<file path="src/rtl/cdb_arbiter.sv">
// Round-robin arbiter for the shared non-load CDB: one holding buffer per unit, one registered broadcast per cycle.
// Optional conflict counter enabled by defining CDB_ARB_PERF_EN.
module cdb_arbiter #(
  parameter int NUM_REQ = 3,
  parameter int TAG_W   = 5,
  parameter int DATA_W  = 32
) (
  input  logic                      clk,
  input  logic                      rst,
  input  logic                      ena,
  input  logic                      in_flush,
  input  logic [NUM_REQ-1:0]        in_req_valid,
  input  logic [NUM_REQ*TAG_W-1:0]  in_req_tag,
  input  logic [NUM_REQ*DATA_W-1:0] in_req_value,
  input  logic [NUM_REQ-1:0]        in_req_isjump,
  input  logic [NUM_REQ*DATA_W-1:0] in_req_jump_addr,
  output logic [NUM_REQ-1:0]        out_req_ready,
  output logic [TAG_W-1:0]          out_cdb_rob_tag,
  output logic [DATA_W-1:0]         out_cdb_value,
  output logic                      out_cdb_isjump,
  output logic [DATA_W-1:0]         out_cdb_jump_addr,
  output logic [31:0]               out_perf_conflict_cnt
);

  localparam int PTR_W = (NUM_REQ > 1) ? $clog2(NUM_REQ) : 1;

  logic [NUM_REQ-1:0] buf_valid;
  logic [TAG_W-1:0]   buf_tag       [NUM_REQ];
  logic [DATA_W-1:0]  buf_value     [NUM_REQ];
  logic [NUM_REQ-1:0] buf_isjump;
  logic [DATA_W-1:0]  buf_jump_addr [NUM_REQ];

  logic [PTR_W-1:0]   rr_ptr;
  logic [31:0]        rr_ext;
  logic [NUM_REQ-1:0] grant;
  logic [PTR_W-1:0]   grant_idx;
  logic               any_grant;
  logic               advance;
  logic [NUM_REQ-1:0] tag_nz;
  logic [NUM_REQ-1:0] accept;

  assign advance = ena & ~in_flush;
  assign rr_ext  = 32'(rr_ptr);

  // Wrapping search split into two ascending passes: [rr_ptr..N-1] then [0..rr_ptr-1].
  always_comb begin
    grant     = '0;
    grant_idx = '0;
    any_grant = 1'b0;
    for (int unsigned i = 0; i < NUM_REQ; i++) begin
      if (!any_grant && buf_valid[i] && (i >= rr_ext)) begin
        grant[i]  = 1'b1;
        grant_idx = PTR_W'(i);
        any_grant = 1'b1;
      end
    end
    for (int unsigned i = 0; i < NUM_REQ; i++) begin
      if (!any_grant && buf_valid[i] && (i < rr_ext)) begin
        grant[i]  = 1'b1;
        grant_idx = PTR_W'(i);
        any_grant = 1'b1;
      end
    end
  end

  always_comb begin
    tag_nz = '0;
    for (int unsigned i = 0; i < NUM_REQ; i++) begin
      tag_nz[i] = |in_req_tag[i*TAG_W +: TAG_W];
    end
  end

  assign out_req_ready = {NUM_REQ{advance}} & (~buf_valid | grant);
  assign accept        = in_req_valid & out_req_ready & tag_nz;

  always_ff @(posedge clk or negedge rst) begin
    if (!rst) begin
      buf_valid  <= '0;
      buf_isjump <= '0;
      for (int unsigned i = 0; i < NUM_REQ; i++) begin
        buf_tag[i]       <= '0;
        buf_value[i]     <= '0;
        buf_jump_addr[i] <= '0;
      end
    end else if (in_flush) begin
      buf_valid <= '0;
    end else if (ena) begin
      for (int unsigned i = 0; i < NUM_REQ; i++) begin
        if (accept[i]) begin
          buf_valid[i]     <= 1'b1;
          buf_tag[i]       <= in_req_tag[i*TAG_W +: TAG_W];
          buf_value[i]     <= in_req_value[i*DATA_W +: DATA_W];
          buf_isjump[i]    <= in_req_isjump[i];
          buf_jump_addr[i] <= in_req_jump_addr[i*DATA_W +: DATA_W];
        end else if (grant[i]) begin
          buf_valid[i] <= 1'b0;
        end
      end
    end
  end

  always_ff @(posedge clk or negedge rst) begin
    if (!rst) begin
      rr_ptr            <= '0;
      out_cdb_rob_tag   <= '0;
      out_cdb_value     <= '0;
      out_cdb_isjump    <= 1'b0;
      out_cdb_jump_addr <= '0;
    end else if (in_flush) begin
      out_cdb_rob_tag   <= '0;
      out_cdb_value     <= '0;
      out_cdb_isjump    <= 1'b0;
      out_cdb_jump_addr <= '0;
    end else if (ena) begin
      if (any_grant) begin
        out_cdb_rob_tag   <= buf_tag[grant_idx];
        out_cdb_value     <= buf_value[grant_idx];
        out_cdb_isjump    <= buf_isjump[grant_idx];
        out_cdb_jump_addr <= buf_jump_addr[grant_idx];
        rr_ptr            <= (grant_idx == PTR_W'(NUM_REQ - 1)) ? '0 : grant_idx + 1'b1;
      end else begin
        out_cdb_rob_tag   <= '0;
        out_cdb_value     <= '0;
        out_cdb_isjump    <= 1'b0;
        out_cdb_jump_addr <= '0;
      end
    end
  end

`ifdef CDB_ARB_PERF_EN
  logic [31:0] perf_cnt;

  always_ff @(posedge clk or negedge rst) begin
    if (!rst) begin
      perf_cnt <= '0;
    end else if (advance && ($countones(buf_valid) > 1)) begin
      perf_cnt <= perf_cnt + 32'd1;
    end
  end

  assign out_perf_conflict_cnt = perf_cnt;
`else
  assign out_perf_conflict_cnt = '0;
`endif

endmodule

</file>
<file path="config.mk">
export PLATFORM = ihp-sg13g2
export DESIGN_NAME = cdb_arbiter
export DESIGN_NICKNAME = d
export VERILOG_FILES = /design/src/rtl/cdb_arbiter.sv
export SDC_FILE = /design/constraint.sdc
export NUM_CORES = 1
export LEC_CHECK = 0
export ABC_AREA = 1
export BUFFER_PORTS_ARGS = -buffer_cell sg13g2_buf_2
export CAP_MARGIN = 20
export CELL_PAD_IN_SITES_DETAIL_PLACEMENT = 0
export CELL_PAD_IN_SITES_GLOBAL_PLACEMENT = 2
export CORE_MARGIN = 24
export CORE_UTILIZATION = 38
export CTS_CLUSTER_DIAMETER = 100
export DETAILED_ROUTE_END_ITERATION = 12
export MAX_ROUTING_LAYER = Metal4
export PLACE_DENSITY_LB_ADDON = 0.08
export SYNTH_ARGS = -nofsm -noshare
export SYNTH_HDL_FRONTEND = slang
export SYNTH_SLANG_ARGS = --single-unit
</file>
<file path="constraint.sdc">
create_clock -name clk -period 2.8 [get_ports clk]
set_input_delay 0.14 -clock clk [delete_from_list [all_inputs] [get_ports clk]]
set_output_delay 0.14 -clock clk [all_outputs]
set_load 0.02 [all_outputs]
</file>
== Yosys cells after proc, flatten, opt, wreduce, memory -nomap -nowiden ==
Cells that the tools add are included.
Word-level totals
  input bits: 217
  word-level logic and storage cells: 116
  flip-flop bits (word level): 285
  output and inout bits: 105
Cells by class
  add/sub/neg operators: 1
  mux-type cells: 48
  bitwise logic cells: 8
  equality and inequality tests: 1
  $lt $le $gt $ge: 8
  reduce and logical (&&, ||, !) cells: 30
Operator list (number)
  two-way mux 32 bit: 10
  binary-select mux 32 bit (select 2 bit): 2
  two-way mux 5 bit: 5
  two-way mux 1 bit: 22
  OR reduction 5 bit: 3
  AND reduction 3 bit: 4
  logical AND 1 bit: 11
  binary-select mux 5 bit (select 2 bit): 1
  two-way mux 2 bit: 5
  AND 3 bit: 3
  nonzero test 3 bit: 3
  two-way mux 3 bit: 2
  AND reduction 2 bit: 3
  zero test 1 bit: 5
  greater-or-equal comparator 1 x 2 -> 1 bit, first input constant: 2
  less-than comparator 1 x 2 -> 1 bit, first input constant: 2
  greater-or-equal comparator 3 bit, second input constant: 1
  less-than comparator 2 x 3 -> 1 bit, second input constant: 1
  NOT 2 -> 3 bit: 1
  NOT 3 bit: 1
  bitwise OR 3 bit: 1
  adder 2 x 1 -> 2 bit, second input constant: 1
  binary-select mux 1 bit (select 2 bit): 1
  == test 2 bit, second input constant: 1
  other kinds (5): 5

== Longest topological paths before layout ==
Gate-level depths: netlist (run 1).
  word-level depth: 30
  mapped depth: 14
  depth with buffers taken out: 11

== Least setup slack after synthesis (run 1) ==
No wires, ideal clock.
  path kind: reg-to-reg
  start: register rr_ptr[1]
  end: register buf_tag[9] in the netlist's numbering
  clock period less this slack: 1.217 ns
  arrival: 1.091 ns
  library setup time: 0.126 ns
  buffers on the path: 4
  cell stages (with the launch flop): 13
  required time: 2.674 ns
  slack: 1.583 ns
  cell sequence: dfrbpq_1 > nand2_2 > nand2_2 > a21oi_1 > nor2_2 > buf_4 > nor2_1 > nor2b_2 > nand3_1 > buf_4 > buf_16 > buf_8 > o21ai_1
Between the ends
  longest elaborated chain between the ends: 24
  elaborated cells between the ends (all ways): 29
  classes of those cells: 5 x order compare; 6 x mux; 4 x bitwise; 14 x reduce/logical
RTL lines
  from (decl): RTL line 33  | logic [PTR_W-1:0] rr_ptr;
  from (signal assigned): RTL line 120  | rr_ptr <= (grant_idx == PTR_W'(NUM_REQ - 1)) ? '0 : grant_idx + 1'b1;
  greater-or-equal comparator 1 x 2 -> 1 bit: RTL line 51  | if (!any_grant && buf_valid[i] && (i >= rr_ext)) begin
  logical AND 1 bit: RTL line 51
  two-way mux 1 bit: RTL line 51
  zero test 1 bit: RTL line 51
  logical AND 1 bit (2 in series): RTL line 51
  two-way mux 1 bit: RTL line 51
  zero test 1 bit: RTL line 51
  logical AND 1 bit (2 in series): RTL line 51
  [5 not listed]
  zero test 1 bit: RTL line 58  | if (!any_grant && buf_valid[i] && (i < rr_ext)) begin
  logical AND 1 bit (2 in series): RTL line 58
  two-way mux 1 bit (*): RTL line 58
  bitwise OR 3 bit (*): RTL line 73  | assign out_req_ready = {NUM_REQ{advance}} & (~buf_valid | grant);
  AND 3 bit (*): RTL line 73
  named net out_req_ready[1]: RTL line 17  | output logic [NUM_REQ-1:0] out_req_ready,
  AND 3 bit (*) (2 in series): RTL line 74  | assign accept = in_req_valid & out_req_ready & tag_nz;
  AND reduction 3 bit (no source line) (*)
  to (signal, indexed assignment): RTL line 91  | buf_tag[i] <= in_req_tag[i*TAG_W +: TAG_W];
  to (decl): RTL line 28  | logic [TAG_W-1:0] buf_tag [NUM_REQ];
The timed path passes the listed nets; every way through them passes the cells marked *.
A chain may end at the register's enable or synchronous reset.

== Worst setup path after layout (run 1) ==
  start: register rr_ptr[0]
  end: output out_req_ready[2]
Between the ends
  longest elaborated chain between the ends: 25
  elaborated cells between the ends (all ways): 31
  classes of those cells: 6 x order compare; 7 x mux; 2 x bitwise; 16 x reduce/logical
RTL lines (RTL line)
  greater-or-equal comparator 1 x 2 -> 1 bit: 51
  logical AND 1 bit: 51
  two-way mux 1 bit: 51
  zero test 1 bit: 51
  logical AND 1 bit (2 in series): 51
  two-way mux 1 bit: 51
  zero test 1 bit: 51
  logical AND 1 bit (2 in series): 51
  [5 not listed]
  zero test 1 bit: 58
  logical AND 1 bit (2 in series): 58
  two-way mux 1 bit: 58
  zero test 1 bit: 58
  logical AND 1 bit (2 in series): 58
  two-way mux 1 bit (*): 58
  bitwise OR 3 bit (*): 73
  AND 3 bit (*): 73
  to (decl): 17
Mark *: on every way between the ends. The rest lies on a longest branch, timed or not.

==> results.sh, run 1 <==
export IMPL_outcome="finished, final reports clean"
export IMPL_synth_largest_type_area_fraction_pct=52.8
export IMPL_yosys_top_cells_area="dfrbpq_1 (53%), nand2_1 (14%), inv_1 (5.9%)"
export IMPL_gp_congestion=0.684
export IMPL_ctsHtreeMaxLevel=3
export IMPL_maxSlewViolCount=0
export IMPL_final_net_count=2603
export IMPL_mappedNetlistArea_sq_um=26400
export IMPL_grt_busiest_layer="Metal2"
export IMPL_metal4_use_gr_pct=0
export IMPL_floorplan_die_width_microns=312
export IMPL_grt_max_degree=9
export IMPL_num_antenna_cells=0
export IMPL_initial_core_util_pct=38.5
export IMPL_count_of_standard_cell_rows=69
export IMPL_crit_start="rr_ptr[0]$_DFFE_PN0P_"
export IMPL_timing_setup_tns_ps=0
export IMPL_final_design_area_no_fill_sq_um=33100
export IMPL_detailed_place_hpwl_microns=53700
export IMPL_max_slew_margin_rel_pct=81.3
export IMPL_synth_top_cell_by_area="dfrbpq_1"
export IMPL_power_ir_vdd_worst_mv=14.0
export IMPL_core_area_sq_um=68700
export IMPL_drv_fanout=0
export IMPL_clk_transition_reported_paths_ps=30
export IMPL_drt_antenna_violating_nets=0
export IMPL_wirelength_microns=66300
export IMPL_hold_viol_final=0
export IMPL_detailedRoute_firstPassIterationCount=5
export IMPL_cap_viol_max_count=0
export IMPL_setup_worst_path_end_class="output port"
export IMPL_worst_setup_path_start_kind="flop"
export IMPL_groute_layer_metal3_usage_pct=14.1
export IMPL_synth_yosys_seq_area_share_pct=52.8
export IMPL_detail_route_wl_per_cell_microns=27.8
export IMPL_wl_metal4_microns=681
export IMPL_leakage_nw=2400
export IMPL_clock_tree_from_tritoncts="done"
export IMPL_final_min_period_over_clock_period_pct=71.9
export IMPL_clk_latency_ps=310
export IMPL_synth_seq_cells=285
export IMPL_finalNonFillerCells=2389
export IMPL_synthDistinctLibCells=22
export IMPL_gr_usage_metal2_pct=21.9
export IMPL_tightestPinTransition_ps=469
export IMPL_reg2reg_from="rr_ptr[1]$_DFFE_PN0P_"
export IMPL_die_area_sq_um=97200
export IMPL_crit_end="out_req_ready[2]"
export IMPL_most_common_cell_after_layout_fill_and_taps_aside="nand2_1"
export IMPL_timing_worst_setup_path_type="reg2out"
export IMPL_place_port_buffers=289
export IMPL_die_height_microns=312
export IMPL_report_final_setup_viol=0
export IMPL_worstHoldPathType="in2reg"
export IMPL_whs_ps=23.3
export IMPL_initial_antenna_violation_count=0
export IMPL_drive_above_1_share_pct=15.3
export IMPL_global_route_usage_total_pct=12.2
export IMPL_dr_total_vias=12600
export IMPL_route_layer_metal2_wl_microns=36500
export IMPL_ctsResizeCount=0
export IMPL_ctsLongestPathBuffers=3
export IMPL_syn_area_per_cell_sq_um=14.5
export IMPL_metal3_wirelength_microns=29100
export IMPL_period_minus_slack_ps=2010
export IMPL_r2r_setup_slack_ps=970
export IMPL_area_growth_pct=25.2
export IMPL_rr_endpoint="buf_jump_addr[57]$_DFFE_PN0P_"
export IMPL_worstPathRequired_ps=2660
export IMPL_place_detailed_instances=2218
export IMPL_cell_count_of_the_worst_reg_to_reg_path=11
export IMPL_drc_errors=0
export IMPL_layout_common_cells="nand2_1 (494), buf_2 (297), inv_1 (286)"
export IMPL_postSynthCellCount=1829
export IMPL_vias_per_cell=5.27
export IMPL_floorplan_tapcells=0
export IMPL_grt_overflow_total=0
export IMPL_synth_warning_count=1
export IMPL_root_buffer="buf_8"
export IMPL_place_area_sq_um=29100
export IMPL_fillerInstances=4222
export IMPL_crit_path_max_fanout=7
export IMPL_fmax_mhz=497
export IMPL_tritoncts_sinks=285
export IMPL_worstPathArrival_ps=1870
export IMPL_boundaryPins=322
export IMPL_power_density_over_the_cells_nw_per_um2=351
export IMPL_grt_setup_unrepaired="no"
export IMPL_timing_clock_skew_ps=6.23
export IMPL_number_of_global_route_vias_before_repair=13800
export IMPL_tritoncts_num_buffers=45
export IMPL_grt_pass1_wl_microns=99100
export IMPL_drt_first_iter_violations=439
export IMPL_worstHoldStart="in_req_tag[5]"
[power by group]
part           internal (mW)  total [mW]  switching (mW)
combinational          0.680        1.51           0.828
clock                   2.33        3.57            1.24
sequential              6.34        6.55           0.205
[worst min path at each step]
stage	end	slack, ps	cells after the start
5_1_grt	buf_value[7]$_DFFE_PN0P_	0.04	3
3_3_place_gp	buf_value[17]$_DFFE_PN0P_	280	2
3_5_place_dp	buf_jump_addr[24]$_DFFE_PN0P_	280	2
4_1_cts	buf_value[24]$_DFFE_PN0P_	0.2	3
6_report	buf_tag[5]$_DFFE_PN0P_	20	3
2_1_floorplan	buf_isjump[0]$_DFFE_PN0P_	240	0
[layer usage]
| metal | vias to the layer above | share of wire [%] |
|---|---|---|
| Metal5 | - | 0 |
| Metal2 | 5559 | 55 |
| Metal3 | 107 | 44 |
| Metal1 | 6916 | - |
| Metal4 | 0 | 1.0 |
[cells by family (layout without fill, tap and decap cells)]
kind of cell,count (synthesis),in the layout,synth area share [%]
simple gates,953,953,29.2
buf+inv,442,971,12.9
flops,285,285,52.8
compound gates,148,148,5.08
other cells,1,32,0.0275
[flip-flops by register name, indices dropped and copies added (netlist names)]
register and cells:
buf_isjump 3, out_cdb_value 32, buf_jump_addr 96, buf_valid 3, out_cdb_jump_addr 32, buf_value 96
out_cdb_rob_tag 5, rr_ptr 2, out_cdb_isjump 1, buf_tag 15
[synth_stat cells (all sizes together)]
master / number
nand2: 507
inv: 289
dfrbpq: 285
buf: 153
nand3: 152
nor2: 111
o21ai: 109
nand4: 71
nor2b: 71
a21oi: 39
nand2b: 36
nor3: 3
and2: 2
tielo: 1
[area by class of cell]
type	count	area, sq um	share of cell area, %
inverters	289	1580	4.77
multi-input cells	1101	9050	27.3
repair buffers	632	6230	18.8
clock buffers	50	2050	6.19
flip-flops and latches	285	14000	42.2
tie cells	32	232	0.702
[through the flow]
stage	total power [mW]	setup WS [ps]	utilization (%)
CTS	11.7	769	48.1
finish	11.6	787	48.2
global placement	8.00	971	42.3
detailed placement	8.01	923	42.3
floorplan	7.49	1580	-
global route	12.1	590	48.2
[timing repair]
action	CTS	global route
setup buffers	0	0
hold buffers	119	2
hold endpoints to repair	119	2
[critical path: stages, from the launching register on]
cell      delay, ps
dfrbpq_1        210
inv_2            60
nand2_1          60
nand2_2          50
nand2_2          40
nand4_1         130
nand3_1         180
buf_1           210
buf_1           200
buf_1           180
and2_1          130
buf_2           110
(Power assumes the default switching activity.)
==> run 2: changes to the inputs <==
--- a/config.mk
+++ b/config.mk
@@ -11,7 +11,7 @@
 export CELL_PAD_IN_SITES_DETAIL_PLACEMENT = 0
 export CELL_PAD_IN_SITES_GLOBAL_PLACEMENT = 2
 export CORE_MARGIN = 24
-export CORE_UTILIZATION = 38
+export CORE_UTILIZATION = 35
 export CTS_CLUSTER_DIAMETER = 100
 export DETAILED_ROUTE_END_ITERATION = 12
 export MAX_ROUTING_LAYER = Metal4
==> constraint.sdc (replaced) <==
create_clock -name clk -period 2.02 [get_ports clk]
set_input_delay 0.101 -clock clk [delete_from_list [all_inputs] [get_ports clk]]
set_output_delay 0.101 -clock clk [all_outputs]
set_load 0.02 [all_outputs]
==> run 2 against run 1 <==
Power rose by 40%. Sequential power is 39% higher. Global-route usage decreased by 0.47 points. Non-clock buffer count up 107. Worst hold slack improved by 120 ps. Clock power increased by 39%. Via count rose by 3.2%. Routed wire length up 3.0%. Flip-flop and latch count unchanged. Largest cell class unchanged.
==> results.sh, run 2 (synthesis gave the netlist of run 1 again) <==
export IMPL_p_sw_mw=3.20
export IMPL_power_combinational_fraction_pct=13.7
export IMPL_global_route_usage_total_pct=11.7
export IMPL_initial_core_util_pct=35.4
export IMPL_setup_worst_path_end_class="flop"
export IMPL_crit_chain="dlygate4sd3_1 -> buf_2 -> inv_1 -> nor2_2 -> buf_1 -> buf_1 -> buf_1 -> buf_1 -> nand4_1 -> dlygate4sd3_1 -> nand2_1"
export IMPL_drt_first_iter_violations=566
export IMPL_grt_max_degree=9
export IMPL_cp_common_cell="buf_1"
export IMPL_drt_antenna_violating_nets=0
export IMPL_vias_per_cell=5.20
export IMPL_detailed_place_hpwl_microns=53900
export IMPL_final_net_count=2710
export IMPL_worstHoldPathType="in2reg"
export IMPL_final_min_period_over_clock_period_pct=91.8
export IMPL_drv_fanout=0
export IMPL_tritoncts_sinks=285
export IMPL_tightestPinTransition_ps=331
export IMPL_drive_above_1_share_pct=15.2
export IMPL_route_layer_metal2_wl_microns=37000
export IMPL_die_area_sq_um=104000
export IMPL_gp_congestion=0.661
export IMPL_leakage_nw=2720
export IMPL_most_common_cell_after_layout_fill_and_taps_aside="nand2_1"
export IMPL_detail_route_wl_per_cell_microns=27.4
export IMPL_cellInternalPower_mw=13.1
export IMPL_timing_setup_tns_ps=0
export IMPL_outcome="finished, final reports clean"
export IMPL_dr_total_vias=13000
export IMPL_maxSlewViolCount=0
export IMPL_layout_common_cells="nand2_1 (494), buf_2 (306), inv_1 (286)"
export IMPL_cpPeakStageDelay_ps=400
export IMPL_grt_pass1_wl_microns=101000
export IMPL_floorplan_tapcells=0
export IMPL_crit_path_max_fanout=8
export IMPL_die_height_microns=323
export IMPL_root_buffer="buf_8"
export IMPL_wirelength_microns=68300
export IMPL_hold_viol_final=0
export IMPL_ctsHtreeMaxLevel=3
export IMPL_drc_errors=0
export IMPL_max_slew_margin_rel_pct=86.8
export IMPL_boundaryPins=322
export IMPL_clk_transition_reported_paths_ps=30
export IMPL_grt_overflow_total=0
export IMPL_critical_path_buf_inv_count=8
export IMPL_report_final_setup_viol=0
export IMPL_clock_tree_from_tritoncts="done"
export IMPL_reg_power_share_pct=55.8
export IMPL_period_minus_slack_ps=1860
export IMPL_ctsLongestPathBuffers=3
export IMPL_count_of_standard_cell_rows=72
export IMPL_worstPathRequired_ps=2230
export IMPL_post_cts_setup_buffers=0
export IMPL_cap_viol_max_count=0
export IMPL_clk_pwr_share_pct=30.6
export IMPL_grt_setup_unrepaired="no"
export IMPL_place_port_buffers=289
export IMPL_timing_clock_skew_ps=8.61
export IMPL_netSwitchingFraction_pct=19.7
export IMPL_tritoncts_num_buffers=45
export IMPL_worstPathArrival_ps=2060
export IMPL_number_of_global_route_vias_before_repair=14000
export IMPL_detailedRoute_firstPassIterationCount=4
export IMPL_core_area_sq_um=74700
export IMPL_floorplan_die_width_microns=323
export IMPL_clk_latency_ps=330
export IMPL_wl_metal4_microns=1100
export IMPL_worst_setup_path_start_kind="input pin"
export IMPL_initial_antenna_violation_count=0
export IMPL_timing_worst_setup_path_type="in2reg"
export IMPL_crit_path_top_delay_cell="dlygate4sd3_1"
export IMPL_metal3_wirelength_microns=30200
export IMPL_layout_top_registers="buf_jump_addr: 96 flops, buf_value: 96 flops"
export IMPL_place_worst_setup_slack_ps=406
export IMPL_critPathTopFamily="buffers and inverters"
export IMPL_power_density_over_the_cells_nw_per_um2=468
export IMPL_fmax_mhz=539
export IMPL_area_growth_pct=31.6
export IMPL_power_ir_vdd_worst_mv=14.2
export IMPL_num_antenna_cells=0
export IMPL_worst_slack_ps=165
[run 2: changes by cell type in the layout (fill, tap and decap cells not counted)]
cell | before | now
dlygate4sd3_1 | 121 | 214
buf_2 | 297 | 306
buf_1 | 213 | 215
buf_8 | 10 | 12
buf_4 | 1 | 2
nor2_1 | 110 | 109
nor2_2 | 1 | 2
[run 2: worst paths after layout]
check                                              from  depth (start not counted)                                 to  slack, ps
max reg2reg                       rr_ptr[0]$_DFFE_PN0P_                         11             buf_tag[4]$_DFFE_PN0P_        310
min reg2reg                buf_jump_addr[8]$_DFFE_PN0P_                          2       buf_jump_addr[8]$_DFFE_PN0P_        280
min                                     in_req_valid[0]                          4      buf_jump_addr[79]$_DFFE_PN0P_        150
max in group asynchronous                           rst                          4            buf_tag[12]$_DFFE_PN0P_       1170
min in group asynchronous                           rst                          2  out_cdb_jump_addr[31]$_DFFE_PN0P_        200
max                                                 ena                         11             buf_tag[4]$_DFFE_PN0P_        160
[run 2: worst min-delay path: stages]
cell	delay, ps
buf_2	70
nand3_1	40
buf_2	140
o21ai_1	80
[run 2: final cells by class]
class | count | area, sq um
Sequential cell | 285 | 14000
Fill cell | 4546 | 39900
Inverter | 289 | 1580
Clock buffer | 50 | 2050
Tie cell | 32 | 232
Multi-Input combinational cell | 1101 | 9050
Timing Repair Buffer | 739 | 7910
[run 2: stage by stage]
step | hold slack [ps] | total power, mW | area (sq um) | util (%) | std cells
after floorplan | 198 | 10.4 | 26700 | - | 1860
after global placement | 277 | 11.1 | 29200 | 39.1 | 2232
after detailed placement | 278 | 11.1 | 29200 | 39.1 | 2232
after CTS | 124 | 16.4 | 34800 | 46.5 | 2496
after global routing | 140 | 16.9 | 34800 | 46.5 | 2496
final | 148 | 16.3 | 34800 | 46.5 | 2496
[run 2: repair_timing]
action,CTS,global route
gates resized for setup,0,2
endpoints found under the setup margin,0,2
hold buffers,214,0
hold endpoints to repair,212,0
[run 2: routing by layer]
| layer | track usage, % | share of wire (%) | vias up |
|---|---|---|---|
| Metal1 | - | - | 7126 |
| Metal2 | 20.6 | 54 | 5746 |
| Metal3 | 13.7 | 44 | 117 |
| Metal4 | 0.237 | 1.6 | 0 |
| Metal5 | - | 0 | - |
[run 2: power by group through the flow]
stage / Clock [mW] / Sequential, mW / Combinational, mW
final: 4.98 / 9.08 / 2.22
after floorplan: 0 / 9.13 / 1.25
after detailed placement: 0 / 9.14 / 1.99
after global routing: 5.23 / 9.15 / 2.51
after CTS: 5.04 / 9.09 / 2.26
after global placement: 0 / 9.14 / 1.98
==> run 3: changes to the inputs <==
--- a/config.mk
+++ b/config.mk
@@ -8,10 +8,8 @@
 export ABC_AREA = 1
 export BUFFER_PORTS_ARGS = -buffer_cell sg13g2_buf_2
 export CAP_MARGIN = 20
-export CELL_PAD_IN_SITES_DETAIL_PLACEMENT = 0
-export CELL_PAD_IN_SITES_GLOBAL_PLACEMENT = 2
 export CORE_MARGIN = 24
-export CORE_UTILIZATION = 35
+export CORE_UTILIZATION = 55
 export CTS_CLUSTER_DIAMETER = 100
 export DETAILED_ROUTE_END_ITERATION = 12
 export MAX_ROUTING_LAYER = Metal4
==> run 3 against run 2 <==
Largest power group unchanged. Critical path depth is the same. Combinational power is essentially flat. Sequential power is essentially flat. Via count grew 5.8%. Clock power shrank 2%. First-iteration DRC count grew 40%. Sequential share of layout area grew 0.23 points. Non-clock buffer count shrank 12. Core utilization grew 27 points. Clock skew shrank 2.8 ps. Final area shrank 0.57%. Flip-flop and latch count is the same.
==> results.sh, run 3 (synthesis gave the netlist of run 1 again) <==
export IMPL_outcome="finished, final reports clean"
export IMPL_timing_setup_tns_ps=0
export IMPL_drv_fanout=0
export IMPL_timing_clock_skew_ps=5.76
export IMPL_global_route_usage_total_pct=16.4
export IMPL_drt_first_iter_violations=792
export IMPL_drc_errors=0
export IMPL_count_of_standard_cell_rows=57
export IMPL_drive_above_1_share_pct=15.1
export IMPL_fmax_mhz=558
export IMPL_netSwitchingFraction_pct=19.4
export IMPL_dr_total_vias=13700
export IMPL_wl_metal4_microns=2060
export IMPL_route_layer_metal2_wl_microns=35000
export IMPL_post_cts_setup_buffers=0
export IMPL_number_of_global_route_vias_before_repair=14100
export IMPL_worstPathRequired_ps=1920
export IMPL_power_density_over_the_cells_nw_per_um2=469
export IMPL_clk_latency_ps=310
export IMPL_root_buffer="buf_8"
export IMPL_cpPeakStageDelay_ps=210
export IMPL_most_common_cell_after_layout_fill_and_taps_aside="nand2_1"
export IMPL_gp_congestion=0.723
export IMPL_crit_chain="inv_2 -> nand2_1 -> nand2_2 -> nand2_2 -> nand4_1 -> nand3_1 -> buf_1 -> buf_1 -> buf_1 -> and2_1 -> buf_2"
export IMPL_final_min_period_over_clock_period_pct=88.8
export IMPL_floorplan_die_width_microns=267
export IMPL_power_combinational_fraction_pct=13.7
export IMPL_reg_power_share_pct=56.1
export IMPL_cp_common_cell="buf_1"
export IMPL_report_final_setup_viol=0
export IMPL_grt_pass1_wl_microns=100000
export IMPL_ctsHtreeMaxLevel=3
export IMPL_hold_viol_final=0
export IMPL_detailed_place_hpwl_microns=48600
export IMPL_boundaryPins=322
export IMPL_worstPathArrival_ps=1690
export IMPL_metal3_wirelength_microns=28700
export IMPL_floorplan_tapcells=0
export IMPL_worst_setup_path_start_kind="flop"
export IMPL_num_antenna_cells=0
export IMPL_power_ir_vdd_worst_mv=11.1
export IMPL_clock_tree_from_tritoncts="done"
export IMPL_layout_common_cells="nand2_1 (494), buf_2 (305), inv_1 (286)"
export IMPL_detail_route_wl_per_cell_microns=26.4
export IMPL_cellInternalPower_mw=13.1
export IMPL_period_minus_slack_ps=1790
export IMPL_layout_top_registers="buf_jump_addr: 96 flops, buf_value: 96 flops"
export IMPL_vias_per_cell=5.53
export IMPL_initial_core_util_pct=56.1
export IMPL_ctsLongestPathBuffers=3
export IMPL_place_detailed_instances=2230
export IMPL_initial_antenna_violation_count=0
export IMPL_core_area_sq_um=47200
export IMPL_die_area_sq_um=71400
export IMPL_detailedRoute_firstPassIterationCount=5
export IMPL_tightestPinTransition_ps=393
export IMPL_grt_setup_unrepaired="no"
export IMPL_clk_transition_reported_paths_ps=30
export IMPL_crit_path_top_delay_cell="dfrbpq_1"
export IMPL_area_growth_pct=30.8
export IMPL_cap_viol_max_count=0
export IMPL_drt_antenna_violating_nets=0
export IMPL_tritoncts_num_buffers=45
export IMPL_place_port_buffers=289
export IMPL_die_height_microns=267
export IMPL_tritoncts_sinks=285
export IMPL_final_net_count=2698
export IMPL_p_sw_mw=3.15
export IMPL_max_slew_margin_rel_pct=84.3
export IMPL_fillerInstances=2135
export IMPL_ctsResizeCount=0
export IMPL_grt_max_degree=9
export IMPL_finalNonFillerCells=2484
export IMPL_timing_worst_setup_path_type="reg2out"
export IMPL_setup_worst_path_end_class="output port"
export IMPL_grt_overflow_total=0
export IMPL_maxSlewViolCount=0
export IMPL_clk_pwr_share_pct=30.2
export IMPL_leakage_nw=1050
export IMPL_crit_path_max_fanout=8
export IMPL_worstHoldPathType="in2reg"
export IMPL_wirelength_microns=65700
-- run 3: what timing repair did --
action | 4_1_cts | 5_1_grt
hold buffers | 204 | 0
endpoints found under the setup margin | 0 | 0
endpoints found under the hold margin | 204 | 0
-- run 3: power by group through the flow --
stage	registers (mW)	logic [mW]	clock network [mW]
floorplan	9.13	1.25	0
global placement	9.13	1.90	0
detailed placement	9.15	1.94	0
CTS	9.09	2.19	4.91
global route	9.16	2.47	5.11
finish	9.10	2.22	4.89
-- run 3: path summary, 6_finish.rpt --
| check | to | slack [ps] | startpoint | cells past startpoint |
|---|---|---|---|---|
| worst max-delay path | out_req_ready[2] | 230 | rr_ptr[0]$_DFFE_PN0P_ | 11 |
| worst min-delay path | buf_jump_addr[12]$_DFFE_PN0P_ | 8 | in_req_jump_addr[76] | 3 |
| worst max register to register | out_cdb_jump_addr[6]$_DFFE_PN0P_ | 310 | buf_valid[0]$_DFFE_PN0P_ | 12 |
| worst min register to register | buf_jump_addr[22]$_DFFE_PN0P_ | 290 | buf_jump_addr[22]$_DFFE_PN0P_ | 2 |
| max in group asynchronous | buf_tag[9]$_DFFE_PN0P_ | 1140 | rst | 4 |
| min in group asynchronous | out_cdb_value[8]$_DFFE_PN0P_ | 240 | rst | 2 |
-- run 3: layer usage --
layer | track usage [%] | vias up | part of all wire, %
Metal5 | - | - | 0
Metal4 | 0.299 | 0 | 3.1
Metal3 | 18.4 | 334 | 44
Metal2 | 30.0 | 6290 | 53
Metal1 | - | 7113 | -
-- run 3: metrics by stage --
step | util [%] | total power [mW] | instance area (sq um) | hold WS, ps | worst slack (ps)
finish | 73.3 | 16.2 | 34600 | 8.43 | 227
global route | 73.3 | 16.7 | 34600 | 0.785 | 39.0
CTS | 73.3 | 16.2 | 34600 | 2.84 | 243
detailed placement | 61.9 | 11.1 | 29200 | 277 | 372
global placement | 61.9 | 11.0 | 29200 | 274 | 414
floorplan | - | 10.4 | 26700 | 198 | 803
-- run 3: layout make-up --
cell class                 count  area [sq um]  share of cell area [%]
sequential                   285         14000                    40.4
multi-input combinational   1101          9050                    26.2
timing repair buffer         727          7710                    22.3
clock buffer                  50          2050                    5.93
inverter                     289          1580                    4.56
tie                           32           232                   0.672
-- run 3: worst max-delay path: cells and delay by family (launching register included) --
family	cells	cell delay, ps
buffers and inverters	5	710
and+or+nand+nor	6	460
DFF	1	210
